--- src/rtl/alu_pkg.sv ---
// alu_pkg: opcodes, arbiter FSM states and carry-op helper shared by the ALU arbiter.
// Contents: OP_AND..OP_SLL (0..10), OP_MAX, arb_state_t {IDLE, EXEC, RESP}, op_has_carry().
package alu_pkg;

    localparam int OP_AND = 0;
    localparam int OP_OR  = 1;
    localparam int OP_XOR = 2;
    localparam int OP_NOR = 3;
    localparam int OP_ADD = 4;
    localparam int OP_SUB = 5;
    localparam int OP_SLT = 6;
    localparam int OP_BEQ = 7;
    localparam int OP_SRL = 8;
    localparam int OP_SRA = 9;
    localparam int OP_SLL = 10;
    localparam int OP_MAX = 10;

    typedef enum logic [1:0] {IDLE, EXEC, RESP} arb_state_t;

    // Only adds, subtracts and shifts have a meaningful carry/shift-out.
    function automatic logic op_has_carry(input int op);
        return op inside {OP_ADD, OP_SUB, OP_SRL, OP_SRA, OP_SLL};
    endfunction

endpackage

--- src/rtl/alu_arb_pick.sv ---
// alu_arb_pick: combinational one-hot requester picker.
// Ports: valid (requests), last (previous winner, only with ALU_ARB_RR_EN), en (grant allowed),
//        grant (one-hot, subset of valid, zero when en is low).
// Macro ALU_ARB_RR_EN: round-robin starting after last; otherwise a fixed lowest-index priority encoder.
module alu_arb_pick #(
    parameter int NUM_REQ = 3
) (
    input  logic [NUM_REQ-1:0]         valid,
`ifdef ALU_ARB_RR_EN
    input  logic [$clog2(NUM_REQ)-1:0] last,
`endif
    input  logic                       en,
    output logic [NUM_REQ-1:0]         grant
);

`ifdef ALU_ARB_RR_EN
    // Walk the offsets last+1 .. last+NUM_REQ; the first valid requester found wins.
    always_comb begin
        grant = '0;
        for (int k = 1; k <= NUM_REQ; k++)
            for (int i = 0; i < NUM_REQ; i++)
                if (en && grant == '0 && valid[i] && i == (int'(last) + k) % NUM_REQ)
                    grant[i] = 1'b1;
    end
`else
    // Scan from the top so the lowest valid index is the one left standing.
    always_comb begin
        grant = '0;
        for (int i = NUM_REQ - 1; i >= 0; i--)
            if (en && valid[i]) begin
                grant    = '0;
                grant[i] = 1'b1;
            end
    end
`endif

endmodule

--- src/rtl/alu_arbiter.sv ---
// alu_arbiter: shares one combinational ALU among NUM_REQ requesters with a registered grant,
// a one-cycle ALU execute slot and a held, sanitised, requester-tagged response.
// Ports: clk, rst_n (async active-low); req_valid/req_ready/req_ra/req_rb/req_op (requesters);
//        alu_ra/alu_rb/alu_op -> ALU, alu_res/alu_car/alu_zero/alu_branch <- ALU;
//        rsp_valid/rsp_ready/rsp_id/rsp_res/rsp_car/rsp_zero/rsp_branch/rsp_err (response).
// Macro ALU_ARB_RR_EN: round-robin arbitration; undefined gives fixed lowest-index priority.
module alu_arbiter
    import alu_pkg::*;
#(
    parameter int REG_WIDTH = 8,
    parameter int OP_WIDTH  = 4,
    parameter int NUM_REQ   = 3,
    parameter int ID_WIDTH  = $clog2(NUM_REQ)
) (
    input  logic                              clk,
    input  logic                              rst_n,
    input  logic [NUM_REQ-1:0]                req_valid,
    output logic [NUM_REQ-1:0]                req_ready,
    input  logic [NUM_REQ-1:0][REG_WIDTH-1:0] req_ra,
    input  logic [NUM_REQ-1:0][REG_WIDTH-1:0] req_rb,
    input  logic [NUM_REQ-1:0][OP_WIDTH-1:0]  req_op,
    output logic [REG_WIDTH-1:0]              alu_ra,
    output logic [REG_WIDTH-1:0]              alu_rb,
    output logic [OP_WIDTH-1:0]               alu_op,
    input  logic [REG_WIDTH-1:0]              alu_res,
    input  logic [REG_WIDTH-1:0]              alu_car,
    input  logic                              alu_zero,
    input  logic                              alu_branch,
    output logic                              rsp_valid,
    input  logic                              rsp_ready,
    output logic [ID_WIDTH-1:0]               rsp_id,
    output logic [REG_WIDTH-1:0]              rsp_res,
    output logic [REG_WIDTH-1:0]              rsp_car,
    output logic                              rsp_zero,
    output logic                              rsp_branch,
    output logic                              rsp_err
);

    arb_state_t           state, state_nxt;
    logic [NUM_REQ-1:0]   grant;
    logic                 pick_en, xfer;
    logic [ID_WIDTH-1:0]  gnt_id, cur_id;
    logic [REG_WIDTH-1:0] sel_ra, sel_rb, san_res, san_car;
    logic [OP_WIDTH-1:0]  sel_op;
    logic                 san_zero, san_branch, san_err;
    logic                 unused_alu_zero;

    // The zero flag is recomputed from the sanitised result, so the ALU's own flag is not needed.
    assign unused_alu_zero = alu_zero;

    // Grants are allowed when idle, or while the held response is drained this same cycle.
    assign pick_en = rst_n && (state == IDLE || (state == RESP && rsp_ready));

`ifdef ALU_ARB_RR_EN
    logic [ID_WIDTH-1:0] last;

    always_ff @(posedge clk or negedge rst_n)
        if (!rst_n)
            last <= ID_WIDTH'(NUM_REQ - 1);
        else if (xfer)
            last <= gnt_id;
`endif

    alu_arb_pick #(.NUM_REQ(NUM_REQ)) u_pick (
        .valid(req_valid),
`ifdef ALU_ARB_RR_EN
        .last (last),
`endif
        .en   (pick_en),
        .grant(grant)
    );

    assign req_ready = grant;
    assign xfer      = |grant;

    always_comb begin
        gnt_id = '0;
        sel_ra = '0;
        sel_rb = '0;
        sel_op = '0;
        for (int i = 0; i < NUM_REQ; i++)
            if (grant[i]) begin
                gnt_id = ID_WIDTH'(i);
                sel_ra = req_ra[i];
                sel_rb = req_rb[i];
                sel_op = req_op[i];
            end
    end

    always_ff @(posedge clk or negedge rst_n)
        if (!rst_n)
            state <= IDLE;
        else
            state <= state_nxt;

    // IDLE and a draining RESP both leave on a grant; an undrained RESP holds.
    always_comb
        state_nxt = (state == EXEC) ? RESP :
                    (state == IDLE || rsp_ready) ? (xfer ? EXEC : IDLE) : RESP;

    always_comb
        rsp_valid = (state == RESP);

    // ALU inputs only move on a grant, so they stay frozen outside the execute slot.
    always_ff @(posedge clk or negedge rst_n)
        if (!rst_n) begin
            alu_ra <= '0;
            alu_rb <= '0;
            alu_op <= '0;
            cur_id <= '0;
        end else if (xfer) begin
            alu_ra <= sel_ra;
            alu_rb <= sel_rb;
            alu_op <= sel_op;
            cur_id <= gnt_id;
        end

    always_comb begin
        san_err    = int'(alu_op) > OP_MAX;
        san_res    = (san_err || int'(alu_op) == OP_BEQ) ? '0 : alu_res;
        san_car    = op_has_carry(int'(alu_op)) ? alu_car : '0;
        san_branch = int'(alu_op) == OP_BEQ && alu_branch;
        san_zero   = san_res == '0;
    end

    always_ff @(posedge clk or negedge rst_n)
        if (!rst_n) begin
            rsp_id     <= '0;
            rsp_res    <= '0;
            rsp_car    <= '0;
            rsp_zero   <= 1'b0;
            rsp_branch <= 1'b0;
            rsp_err    <= 1'b0;
        end else if (state == EXEC) begin
            rsp_id     <= cur_id;
            rsp_res    <= san_res;
            rsp_car    <= san_car;
            rsp_zero   <= san_zero;
            rsp_branch <= san_branch;
            rsp_err    <= san_err;
        end

endmodule

--- config.mk ---
export PLATFORM = ihp-sg13g2
export DESIGN_NAME = alu_arbiter
export DESIGN_NICKNAME = d
export VERILOG_FILES = /design/src/rtl/alu_pkg.sv /design/src/rtl/alu_arb_pick.sv /design/src/rtl/alu_arbiter.sv
export SDC_FILE = /design/constraint.sdc
export NUM_CORES = 1
export LEC_CHECK = 0
export BUFFER_PORTS_ARGS = -buffer_cell sg13g2_buf_1
export CORE_UTILIZATION = 44
export CTS_BUF_LIST = sg13g2_buf_2
export DETAILED_ROUTE_END_ITERATION = 7
export PLACE_DENSITY = 0.87
export SLEW_MARGIN = 25
export SYNTH_ARGS = -nofsm -noshare
export SYNTH_HDL_FRONTEND = slang
export SYNTH_SLANG_ARGS = --single-unit
--- constraint.sdc ---
create_clock -name clk -period 0.83 [get_ports clk]
set_input_delay 0.083 -clock clk [delete_from_list [all_inputs] [get_ports clk]]
set_output_delay 0.083 -clock clk [all_outputs]
set_load 0.02 [all_outputs]
## After elaboration in Yosys (flattened, before gate mapping)

Index checks and enable logic that the tools add are counted.

- Order comparisons: 1
- Equal/unequal tests: 8
- Mux-type cells: 19
- Reduce and logical (&&, ||, !) cells: 13

Operators with widths:

| operator | number |
|---|---|
| two-way mux 8 bit | 8 |
| equality test 4 bit, second input constant | 4 |
| two-way mux 4 bit | 3 |
| two-way mux 3 bit | 3 |
| equality test 4 x 3 -> 1 bit, second input constant | 2 |
| zero test 8 bit | 1 |
| logical AND 1 bit | 6 |
| two-way mux 2 bit | 3 |
| nonzero test 5 bit | 1 |
| > comparator 4 bit, second input constant | 1 |
| logical OR 1 bit | 3 |
| OR reduction 3 bit | 1 |
| equality test 2 x 1 -> 1 bit, second input constant | 1 |
| equality test 2 bit, second input constant | 1 |
| zero test 2 bit | 1 |
| two-way mux 1 bit | 2 |

- Register bits after elaboration: 45
- Input port bits: 84
- Output and inout port bits: 45
- Logic and storage cells: 52

## Logic depth before layout (Yosys ltp)

Gate-level depths: netlist (run 1).

- Word-level depth: 12
- Gate-level depth with buffers: 5
- Mapped depth without buffers: 3

## Modules after synthesis

From an unflattened synthesis (run 1), not the netlist that was laid out.

- Cell total of the unflattened synthesis: 256
- Area, all modules: 4035.2 µm²

By module, submodules not included:

| module | instances | cells an instance | area an instance (µm²) | sequential area each (µm²) |
|---|---|---|---|---|
| alu_arbiter | 1 | 251 | 3986.2 | 2204.5 |
| alu_arb_pick | 1 | 5 | 49.0 | 0.0 |

## Worst setup path after synthesis (run 1)

No wires, ideal clock.

- Kind: register to register
- Start: register state[0]
- End: register alu_ra[0]
- Setup time: 122 ps
- Arrival time: 782 ps
- Path slack: -74 ps
- Cell stages (with the launch flop): 5
- Buffers on the path: 1
- Path through: dfrbpq_1 nand2b_2 nor3_2 buf_8 mux2_1

- Word-level cells in the longest chain between the ends: 10
- Elaborated cells on any way between the ends: 15

Ends and longest elaborated chain:

| what | RTL line | RTL |
|---|---|---|
| start: declaration | alu_arbiter.sv:39 | `arb_state_t state, state_nxt;` |
| start signal: assignment | alu_arbiter.sv:94 | `state <= state_nxt;` |
| equality test 2 bit | alu_arbiter.sv:52 | `assign pick_en = rst_n && (state == IDLE \|\| (state == RESP && rsp_ready));` |
| logical AND 1 bit | alu_arbiter.sv:52 |  |
| logical OR 1 bit * | alu_arbiter.sv:52 |  |
| logical AND 1 bit * | alu_arbiter.sv:52 |  |
| logical AND 1 bit | alu_arb_pick.sv:30 | `if (en && valid[i]) begin` |
| two-way mux 3 bit | alu_arb_pick.sv:30 |  |
| two-way mux 3 bit * | alu_arb_pick.sv:30 |  |
| two-way mux 8 bit (3 in a row) | alu_arbiter.sv:82 | `if (grant[i]) begin` |
| end signal: assignment | alu_arbiter.sv:112 | `alu_ra <= sel_ra;` |
| end: declaration | alu_arbiter.sv:22 | `output logic [REG_WIDTH-1:0] alu_ra,` |

Mark *: on every way between the ends. The rest lies on a longest branch, timed or not.
A chain may end at the register's enable or synchronous reset.

## Final worst setup path (run 1)

- Start: register state[0]
- End: register rsp_car[4]

- Word-level cells in the longest chain between the ends: 1

Ends and longest elaborated chain:

| what | RTL line | RTL |
|---|---|---|
| equality test 2 x 1 -> 1 bit | alu_arbiter.sv:134 | `end else if (state == EXEC) begin` |
| end signal: assignment | alu_arbiter.sv:137 | `rsp_car <= san_car;` |
| end: declaration | alu_arbiter.sv:33 | `output logic [REG_WIDTH-1:0] rsp_car,` |

Every way passes these cells.

==> summary.txt, run 1 <==
Detailed-router iteration count before antenna repair - 4
Final Power - 7.26 mW
Layout Cells excl Fill - 460
Max Fclk - 1.00 GHz
Longest Clk Path Bufs - 2
Synth Instances - 256
Sink Count - 45
Syn Nets - 340
Seq/Total Area, Yosys - 51.1%
CP Launch Type - flop
Placed Cells - 417
CP max FO - 8
IO buf count - 127
CP Capture Type - flop
Part of the cycle the worst path needs - 120%
Bufs and invs on worst path - 6
First-pass GRT wire length - 17.8 mm
RSZ-0062 raised after global routing - yes
Residual DRC count - 0
Io pins - 129
Synthesized flop and latch total - 45
HPWL after detailed placement - 9.31 mm
Area after DPL - 5620 sq um
Vias/cell - 5.64
Final Skew - 0.0111 ns
FP Rows - 25
Worst path cell trace - buf_8, buf_1, buf_8, nand2b_1, buf_2, buf_8, buf_8, nand2_1, o21ai_1
Synth Cell Area - 4320 sq um
Gpl congestion - 0.567
Critical path class - reg -> reg
H-tree depth - 3
Initial Util - 46.4%
Cell area power density - 1140 nW/um^2
R2R depth - 9
Die Y - 134 microns
Fin. Hold Viols - 0
Filler cells - 444
CP arrival - 1.13 ns
Die W - 134 microns
Leakage power - 230 nW
Gr ovfl total - 0
Most common cell after layout, fill and taps aside - buf_1
Slowest stage delay, CP - 0.21 ns
Hold Crit Depth - 3
Vias in the first global route - 2570
Setup TNS - -5.69 ns
Vias - 2593
Nets - 539
Finished Cell Area - 6380 sq um
Worst path required time - 0.96 ns
Tap Cells - 0
Slew HR - 91.3%
Worst path top cell family by delay - buffers and inverters
Share of layout cells above drive strength 1 - 18.5%
Max-Cap Viols - 0
Most used cell, CP - buf_8
Routed wire length - 12.0 mm
VDD IR max - 8.72 mV
Syn avg cell area - 16.9 sq um
Initial antenna violation count - 0
Die Area - 18000 sq um
Fin util - 68.6%
Run status - finished, violations left
Most frequent cells in the layout - buf_1 (151), dfrbpq_1 (40), buf_2 (31)
Final worst slack - -0.167 ns
DRT antenna net count - 0
Core area - 9300 sq um
CTS Root Cell - buf_2
Pin count of the biggest net entering global routing - 9
Area grow syn2layout - 47.7%
CTS tree - built
Worst-Skew Late Latency - 0.26 ns
CP max stage cell - dfrbpq_2
Slew Viols, Final - 0
Least-Margin Pin Slew - 0.219 ns
WL/cell - 26.1 microns
Yosys Warn Count - 1
Final setup fails - 47
Min Tclk post-route - 0.997 ns
Iter 0 DRT Violations - 210
Worst path depth - 9
Failing checks - negative setup slack
Hold WC Path Type - in -> reg
Synth cell types - 26
Antenna Cells - 0
Max-fanout violation count - 0
GRT Total Usage - 8.92%
Inserted Clock Buffers - 9
Reg clk slew, reported paths - 0.07 ns
-- logic make-up (layout without fill, tap and decap cells) --
logic type | count (synthesis) | in the layout | share of synthesized area, %
flops | 45 | 45 | 51.1
simple gates | 77 | 77 | 16.8
buf+inv | 46 | 250 | 8.03
compound gates | 68 | 68 | 15.6
mux | 20 | 20 | 8.49
-- sequential cells by signal, indices dropped and copies added (netlist names) --
name,count
cur_id,2
rsp_id,2
rsp_car,8
state,2
rsp_zero,1
alu_op,4
alu_ra,8
rsp_branch,1
alu_rb,8
rsp_err,1
rsp_res,8
-- timing repair --
item                                    4_1_cts  5_1_grt
cloned                                        0        0
pin swaps                                     5       13
setup buffers                                12        5
endpoints found under the setup margin       41       51
hold buffers                                 10        3
resized for setup                            26       31
hold endpoints to repair                     10        3
-- stage by stage --
step	hold slack [ns]	setup WS, ns
finish	0.0319	-0.167
CTS	0.000123	-0.148
global placement	0.252	-0.120
floorplan	0.180	-0.0504
global route	0.00407	-0.254
detailed placement	0.255	-0.166
-- worst paths after layout --
path	startpoint	end	slack [ns]
max in group asynchronous	rst_n	rsp_car[3]	0.21
worst max register to register	state[0]	rsp_car[4]	-0.17
worst min register to register	rsp_res[6]	rsp_res[6]	0.29
worst min-delay path	alu_res[2]	rsp_res[2]	0.03
min in group asynchronous	rst_n	alu_ra[7]	0.22
worst max-delay path	state[0]	rsp_car[4]	-0.17
-- report_power, final --
part / switching, mW / internal [mW]
clock network: 0.472 / 0.317
registers: 0.268 / 3.90
logic: 1.26 / 1.05
total: 2.00 / 5.26
-- worst register-to-register path, delay by kind of cell (launching register included) --
| family | cells | stage delay (ns) |
|---|---|---|
| buffers and inverters | 6 | 0.50 |
| flip-flops | 1 | 0.21 |
| AND/OR/NAND/NOR | 2 | 0.13 |
| AO/OA/AOI/OAI | 1 | 0.05 |
-- Yosys cell counts (all sizes together) --
master | number | area share, %
nand3 | 3 | 0.63
nand2b | 3 | 0.76
o21ai | 19 | 4.0
nand3b | 20 | 5.9
buf | 19 | 4.6
or2 | 1 | 0.21
nand2 | 35 | 5.9
dfrbpq | 45 | 51
nor3 | 3 | 0.80
a21oi | 23 | 5.0
and2 | 1 | 0.21
mux2 | 20 | 8.5
a22oi | 23 | 5.8
nor2 | 2 | 0.34
nor2b | 6 | 1.3
nor4 | 3 | 0.76
inv | 27 | 3.4
a21o | 3 | 0.88
-- layer usage --
metal   wire length (microns)  track usage, %
Metal4                    405               0
Metal3                   4930            12.9
Metal5                      0               0
Metal2                   6670            24.1
-- cell type report --
type / instances / area [sq um] / area share (%)
clock buffer: 13 / 118 / 1.85
multi-input combinational: 165 / 1850 / 29.0
inverter: 27 / 147 / 2.30
timing repair buffer: 207 / 2030 / 31.9
clock inverter: 3 / 16.3 / 0.256
sequential: 45 / 2210 / 34.7
No activity file was read; power rests on OpenSTA's default activity.
==> inputs of run 2 (changes only) <==
Settings changed: CORE_UTILIZATION 44 to 49, PLACE_DENSITY 0.87 to 0.92.
Clock period 0.83 ns to 1.07 ns, I/O delays scaled along.
==> run 2 against run 1 <==
The run now ends clean. Sequential power shrank 23%. Via count is 9.7% lower. First-iteration DRC count shrank 49%. Clock-buffer cell count is 4 lower. Register-to-register slack improved by 0.24 ns. Design area is 13% lower. Worst hold slack worse by 0.0068 ns. Setup slack gained 0.24 ns. Power down 28%. Clock power is 33% lower. Critical path type is now reg -> out.
==> summary.txt, run 2 (synthesized netlist as in run 1, its figures left out) <==
H-tree depth - 3 (unchanged)
CTS tree - built (unchanged)
Core area - 8490 sq um (was 9300 sq um)
Residual DRC count - 0 (unchanged)
HPWL after detailed placement - 8.91 mm (was 9.31 mm)
Max-fanout violation count - 0 (unchanged)
Final hold slack - 0.0251 ns (was 0.0319 ns)
Initial Util - 50.9% (was 46.4%)
Min Tclk post-route - 0.994 ns
DRT antenna net count - 0 (unchanged)
Most common cell after layout, fill and taps aside - buf_1 (unchanged)
Vias/cell - 5.64 (about the same)
Gr ovfl total - 0 (unchanged)
Cell area power density - 941 nW/um^2 (was 1140 nW/um^2)
Final Power - 5.21 mW (was 7.26 mW)
Hold WC Path Type - in -> reg (unchanged)
Worst path required time - 0.96 ns (about the same)
Tap Cells - 0 (unchanged)
Max-Cap Viols - 0 (unchanged)
Share of layout cells above drive strength 1 - 8.67% (was 18.5%)
RSZ-0062 raised after global routing - yes (unchanged)
Vias in the first global route - 2405 (was 2570)
First-pass GRT wire length - 16.1 mm (was 17.8 mm)
WL/cell - 25.8 microns (was 26.1 microns)
CP Capture Type - primary output (was flop)
Die Area - 16600 sq um (was 18000 sq um)
Pin count of the biggest net entering global routing - 9 (unchanged)
Gpl congestion - 0.594 (was 0.567)
Fin. Hold Viols - 0 (unchanged)
Die W - 129 microns (was 134 microns)
Worst path cell trace - nand2b_2, nor2_2, and2_1, buf_2 (was buf_8, buf_1, buf_8, nand2b_1, buf_2, buf_8, buf_8, nand2_1, o21ai_1)
Longest Clk Path Bufs - 2 (unchanged)
GRT Total Usage - 8.79% (was 8.92%)
Final worst slack - 0.0765 ns (was -0.167 ns)
Leakage power - 218 nW (was 230 nW)
Inserted Clock Buffers - 9 (unchanged)
Filler cells - 410 (was 444)
Iter 0 DRT Violations - 108 (was 210)
Die Y - 129 microns (was 134 microns)
Setup WS pre-CTS - 0.0188 ns (was -0.166 ns)
Nets - 498 (was 539)
Slew HR - 91.0% (was 91.3%)
CP max FO - 5 (was 8)
Antenna Cells - 0 (unchanged)
Post-CTS Setup Bufs - 0 (was 12)
Most frequent cells in the layout - buf_1 (148), dfrbpq_1 (43), nand2_1 (35) (was buf_1 (151), dfrbpq_1 (40), buf_2 (31))
Run status - finished clean (was finished, violations left)
CP Launch Type - flop (unchanged)
IO buf count - 127 (unchanged)
Final Skew - 0.00852 ns (was 0.0111 ns)
FP Rows - 24 (was 25)
Sink Count - 45 (unchanged)
Area grow syn2layout - 28.3% (was 47.7%)
Multi-input logic area - 1780 sq um (was 1850 sq um)
Critical path class - reg -> out (was reg -> reg)
Initial antenna violation count - 0 (unchanged)
Part of the cycle the worst path needs - 92.9%
Reg clk slew, reported paths - 0.07 ns (about the same)
CP max stage cell - dfrbpq_2 (unchanged)
Fin util - 65.3% (was 68.6%)
Final setup fails - 0 (was 47)
Setup TNS - 0 ns (was -5.69 ns)
Worst-Skew Late Latency - 0.26 ns (about the same)
Detailed-router iteration count before antenna repair - 4 (unchanged)
CTS Root Cell - buf_2 (unchanged)
Slew Viols, Final - 0 (unchanged)
CP arrival - 0.89 ns (was 1.13 ns)
Slowest stage delay, CP - 0.22 ns (was 0.21 ns)
Least-Margin Pin Slew - 0.226 ns (was 0.219 ns)
Max Fclk - 1.01 GHz
Routed wire length - 10.7 mm (was 12.0 mm)
VDD IR max - 11.9 mV (was 8.72 mV)
Storage element area - 2210 sq um (about the same)
Io pins - 129 (unchanged)
Vias - 2342 (was 2593)
run 2: final timing paths:
check	startpoint	end	slack [ns]	cells after the start
setup / recovery	state[0]	req_ready[0]	0.08	4
hold reg to reg	rsp_res[5]	rsp_res[5]	0.30	2
max in group asynchronous	rst_n	rsp_err	0.31	4
min in group asynchronous	rst_n	alu_ra[3]	0.24	2
hold / removal	alu_res[1]	rsp_res[1]	0.03	3
setup reg to reg	state[0]	alu_rb[0]	0.08	4
run 2: final cells by class:
| class | instances | area share (%) |
|---|---|---|
| clock buffers | 9 | 1.47 |
| inverters | 27 | 2.65 |
| clock inverters | 3 | 0.295 |
| flip-flops and latches | 45 | 39.8 |
| multi-input cells | 165 | 32.2 |
| repair buffers | 166 | 23.5 |
run 2: stage by stage:
stage | instance area, sq um | std cells
floorplan | 4320 | 256
global placement | 5370 | 400
detailed placement | 5370 | 400
CTS | 5490 | 413
global route | 5540 | 415
finish | 5540 | 415
run 2: layer usage:
metal	GRT usage, %	vias to the layer above	wire length, microns
Metal5	0	-	0
Metal4	0.201	0	199
Metal3	13.2	53	4780
Metal2	22.9	1058	5750
Metal1	-	1231	-
run 2: critical path: cells and delay by family (launching register included):
family | cells | cell delay [ns]
DFF | 1 | 0.22
and+or+nand+nor | 3 | 0.32
buffers and inverters | 1 | 0.10
run 2: power breakdown:
group          total, mW  internal, mW  switching, mW
Sequential          3.23          3.02          0.209
Clock              0.532         0.175          0.357
Combinational       1.46         0.574          0.882
run 2: timing repair:
item,in CTS,in global routing
hold buffers,1,2
endpoints found under the setup margin,1,19
hold endpoints to repair,1,2
gates resized for setup,3,8
==> inputs of run 3 (changes only) <==
--- a/config.mk
+++ b/config.mk
@@ -10,4 +10,5 @@
 export CTS_BUF_LIST = sg13g2_buf_2
 export DETAILED_ROUTE_END_ITERATION = 7
+export GPL_TIMING_DRIVEN = 0
 export PLACE_DENSITY = 0.92
 export SLEW_MARGIN = 25
@@ -15,2 +16,3 @@
 export SYNTH_HDL_FRONTEND = slang
 export SYNTH_SLANG_ARGS = --single-unit
+export TNS_END_PERCENT = 10
==> constraint.sdc (replaced) <==
create_clock -name clk -period 1.07 [get_ports clk]
set_input_delay 0.107 -clock clk [delete_from_list [all_inputs] [get_ports clk]]
set_output_delay 0.107 -clock clk [all_outputs]
set_load 0.1 [all_outputs]
==> run 3 against run 2 <==
Combinational power up 110%. Setup slack lost 0.025 ns. Sequential power hardly changed. Clock skew increased by 0.0058 ns. Sequential share of layout area decreased by 1.2 points. Sequential cell count unchanged. Worst hold slack lost 0.0022 ns.
==> summary.txt, run 3 (synthesized netlist as in run 1, its figures left out) <==
RSZ-0062 raised after global routing - yes (unchanged)
Metal3 routed WL - 5.12 mm (was 4.78 mm)
Min Tclk post-route - 1.02 ns (was 0.994 ns)
Final setup fails - 0 (unchanged)
Initial antenna violation count - 0 (unchanged)
Sink Count - 45 (unchanged)
Fin. Hold Viols - 0 (unchanged)
Core area - 8490 sq um (unchanged)
Sw Pwr - 3.05 mW (was 1.45 mW)
R2r setup slk - 0.08 ns (about the same)
Cell area power density - 1210 nW/um^2 (was 941 nW/um^2)
Area grow syn2layout - 32.4% (was 28.3%)
Max Fclk - 0.982 GHz (was 1.01 GHz)
Fin util - 67.3% (was 65.3%)
Gr ovfl total - 0 (unchanged)
Worst R2R End - alu_op[1] (was alu_rb[0])
Least-Margin Pin Slew - 0.442 ns (was 0.226 ns)
Run status - finished clean (unchanged)
FP Rows - 24 (unchanged)
Slowest stage delay, CP - 0.22 ns (about the same)
DR WL Metal4 - 367 microns (was 199 microns)
Part of the cycle the worst path needs - 95.2% (was 92.9%)
CTS Root Cell - buf_2 (unchanged)
Gate power share - 44.7% (was 27.9%)
Vias/cell - 5.64 (about the same)
Final Skew - 0.0144 ns (was 0.00852 ns)
Reg2reg start - state[0] (unchanged)
HPWL after detailed placement - 9.32 mm (was 8.91 mm)
Share of layout cells above drive strength 1 - 11.1% (was 8.67%)
IO buf count - 125 (was 127)
Most frequent cells in the layout - buf_1 (149), dfrbpq_1 (42), nand2_1 (35) (was buf_1 (148), dfrbpq_1 (43), nand2_1 (35))
Slew Viols, Final - 0 (unchanged)
Iter 0 DRT Violations - 134 (was 108)
CP max stage cell - dfrbpq_2 (unchanged)
Max-Cap Viols - 0 (unchanged)
Filler cells - 431 (was 410)
Sw frac - 44.0% (was 27.8%)
Internal - 3.88 mW (was 3.77 mW)
Worst setup path end - req_ready[0] (unchanged)
Power share of the clock group - 8.8% (was 10.2%)
First-pass GRT wire length - 16.8 mm (was 16.1 mm)
VDD IR max - 17.3 mV (was 11.9 mV)
Critical path class - reg -> out (unchanged)
Die W - 129 microns (unchanged)
Critical path launch point - state[0] (unchanged)
Die Area - 16600 sq um (unchanged)
Longest Clk Path Bufs - 2 (unchanged)
Leakage power - 208 nW (was 218 nW)
Pin count of the biggest net entering global routing - 9 (unchanged)
Inserted Clock Buffers - 9 (unchanged)
CP max FO - 5 (unchanged)
Slew HR - 82.4% (was 91.0%)
DRT antenna net count - 0 (unchanged)
Antenna Cells - 0 (unchanged)
Initial Util - 50.9% (unchanged)
Worst path cell trace - nand2b_2, nor2_2, and2_1, buf_8 (was nand2b_2, nor2_2, and2_1, buf_2)
Tap Cells - 0 (unchanged)
Gpl congestion - 0.592 (was 0.594)
Die Y - 129 microns (unchanged)
Bufs and invs on worst path - 1 (unchanged)
Final hold slack - 0.0229 ns (was 0.0251 ns)
Hold WC Path Type - in -> reg (unchanged)
CP arrival - 0.91 ns (was 0.89 ns)
Routed wire length - 11.2 mm (was 10.7 mm)
Worst-Skew Late Latency - 0.25 ns (was 0.26 ns)
Most common cell after layout, fill and taps aside - buf_1 (unchanged)
CP Capture Type - primary output (unchanged)
Residual DRC count - 0 (unchanged)
R2R depth - 6 (was 4)
Max-fanout violation count - 0 (unchanged)
Io pins - 129 (unchanged)
Vias in the first global route - 2533 (was 2405)
WL/cell - 26.4 microns (was 25.8 microns)
CP Launch Type - flop (unchanged)
Vias - 2395 (was 2342)
Worst path depth - 4 (unchanged)
Metal2 WL - 5.71 mm (was 5.75 mm)
CTS tree - built (unchanged)
Flop pwr share - 46.5% (was 61.9%)
Nets - 504 (was 498)
Worst path required time - 0.96 ns (about the same)
Detailed-router iteration count before antenna repair - 4 (unchanged)
Worst path top cell family by delay - simple AND/OR/NAND/NOR gates (unchanged)
GRT Total Usage - 9.18% (was 8.79%)
Reg clk slew, reported paths - 0.07 ns (about the same)
H-tree depth - 3 (unchanged)
## run 3: cell types whose count changed in the layout (fill, tap and decap cells not counted)
cell	before	now
buf_8	2	8
buf_2	19	22
buf_1	148	149
buf_4	3	4
dfrbpq_1	43	42
dfrbpq_2	2	3
dlygate4sd3_1	3	2
nor2_1	1	0
nor2_2	1	2
nor2b_1	3	4
nor2b_2	3	2
## run 3: final cells by class
type | instances | area (sq um) | area share, %
Timing Repair Buffer | 153 | 1240 | 21.7
Buffer | 19 | 201 | 3.52
Multi-Input combinational cell | 165 | 1780 | 31.2
Clock inverter | 3 | 16.3 | 0.286
Clock buffer | 13 | 118 | 2.06
Inverter | 27 | 147 | 2.57
Sequential cell | 45 | 2210 | 38.7
## run 3: timing repair
action,4_1_cts,5_1_grt
setup endpoints to repair,33,29
pin swaps,1,2
resized for setup,17,12
hold endpoints to repair,0,2
hold buffers,0,2
setup buffers,2,0
## run 3: worst min-delay path by stage
stage                     from          to  slack (ns)  cells past startpoint
floorplan                rst_n   alu_op[0]        0.20                      0
global placement    rsp_car[4]  rsp_car[4]        0.27                      2
detailed placement  rsp_car[5]  rsp_car[5]        0.28                      2
CTS                 alu_car[6]  rsp_car[6]        0.01                      3
global route        alu_car[3]  rsp_car[3]       0.002                      3
finish              alu_car[6]  rsp_car[6]        0.02                      3
## run 3: power groups by stage
stage	combinational, mW	sequential (mW)	clock (mW)
after floorplan	0.616	5.08	0
after global placement	2.97	3.24	0
after detailed placement	3.05	3.26	0
after CTS	3.08	3.22	0.622
after global routing	3.23	3.26	0.682
final	3.09	3.22	0.609
## run 3: stage by stage
stage	setup WS, ns	std cells	setup TNS [ns]	area, sq um	total power [mW]
2_1_floorplan	-0.0788	256	-0.734	4320	5.70
6_report	0.0517	425	0	5720	6.93
5_1_grt	-0.0208	425	-0.0457	5720	7.18
3_5_place_dp	-0.413	405	-7.44	5410	6.31
4_1_cts	-0.00570	423	-0.00570	5630	6.92
3_3_place_gp	-0.921	381	-39.55	5230	6.22
## run 3: worst register-to-register path, stage by stage (launching register included)
cell and delay [ns]:
dfrbpq_2 0.22, nand2b_2 0.14, nor3_2 0.11, buf_8 0.11, buf_8 0.07, buf_8 0.08, mux2_1 0.15
## run 3: metal layers
metal / vias to the layer above / GRT usage [%] / share of wire [%]
Metal1: 1252 / - / -
Metal2: 1075 / 22.7 / 51
Metal5: - / 0 / 0
Metal3: 68 / 14.9 / 46
Metal4: 0 / 0 / 3.3
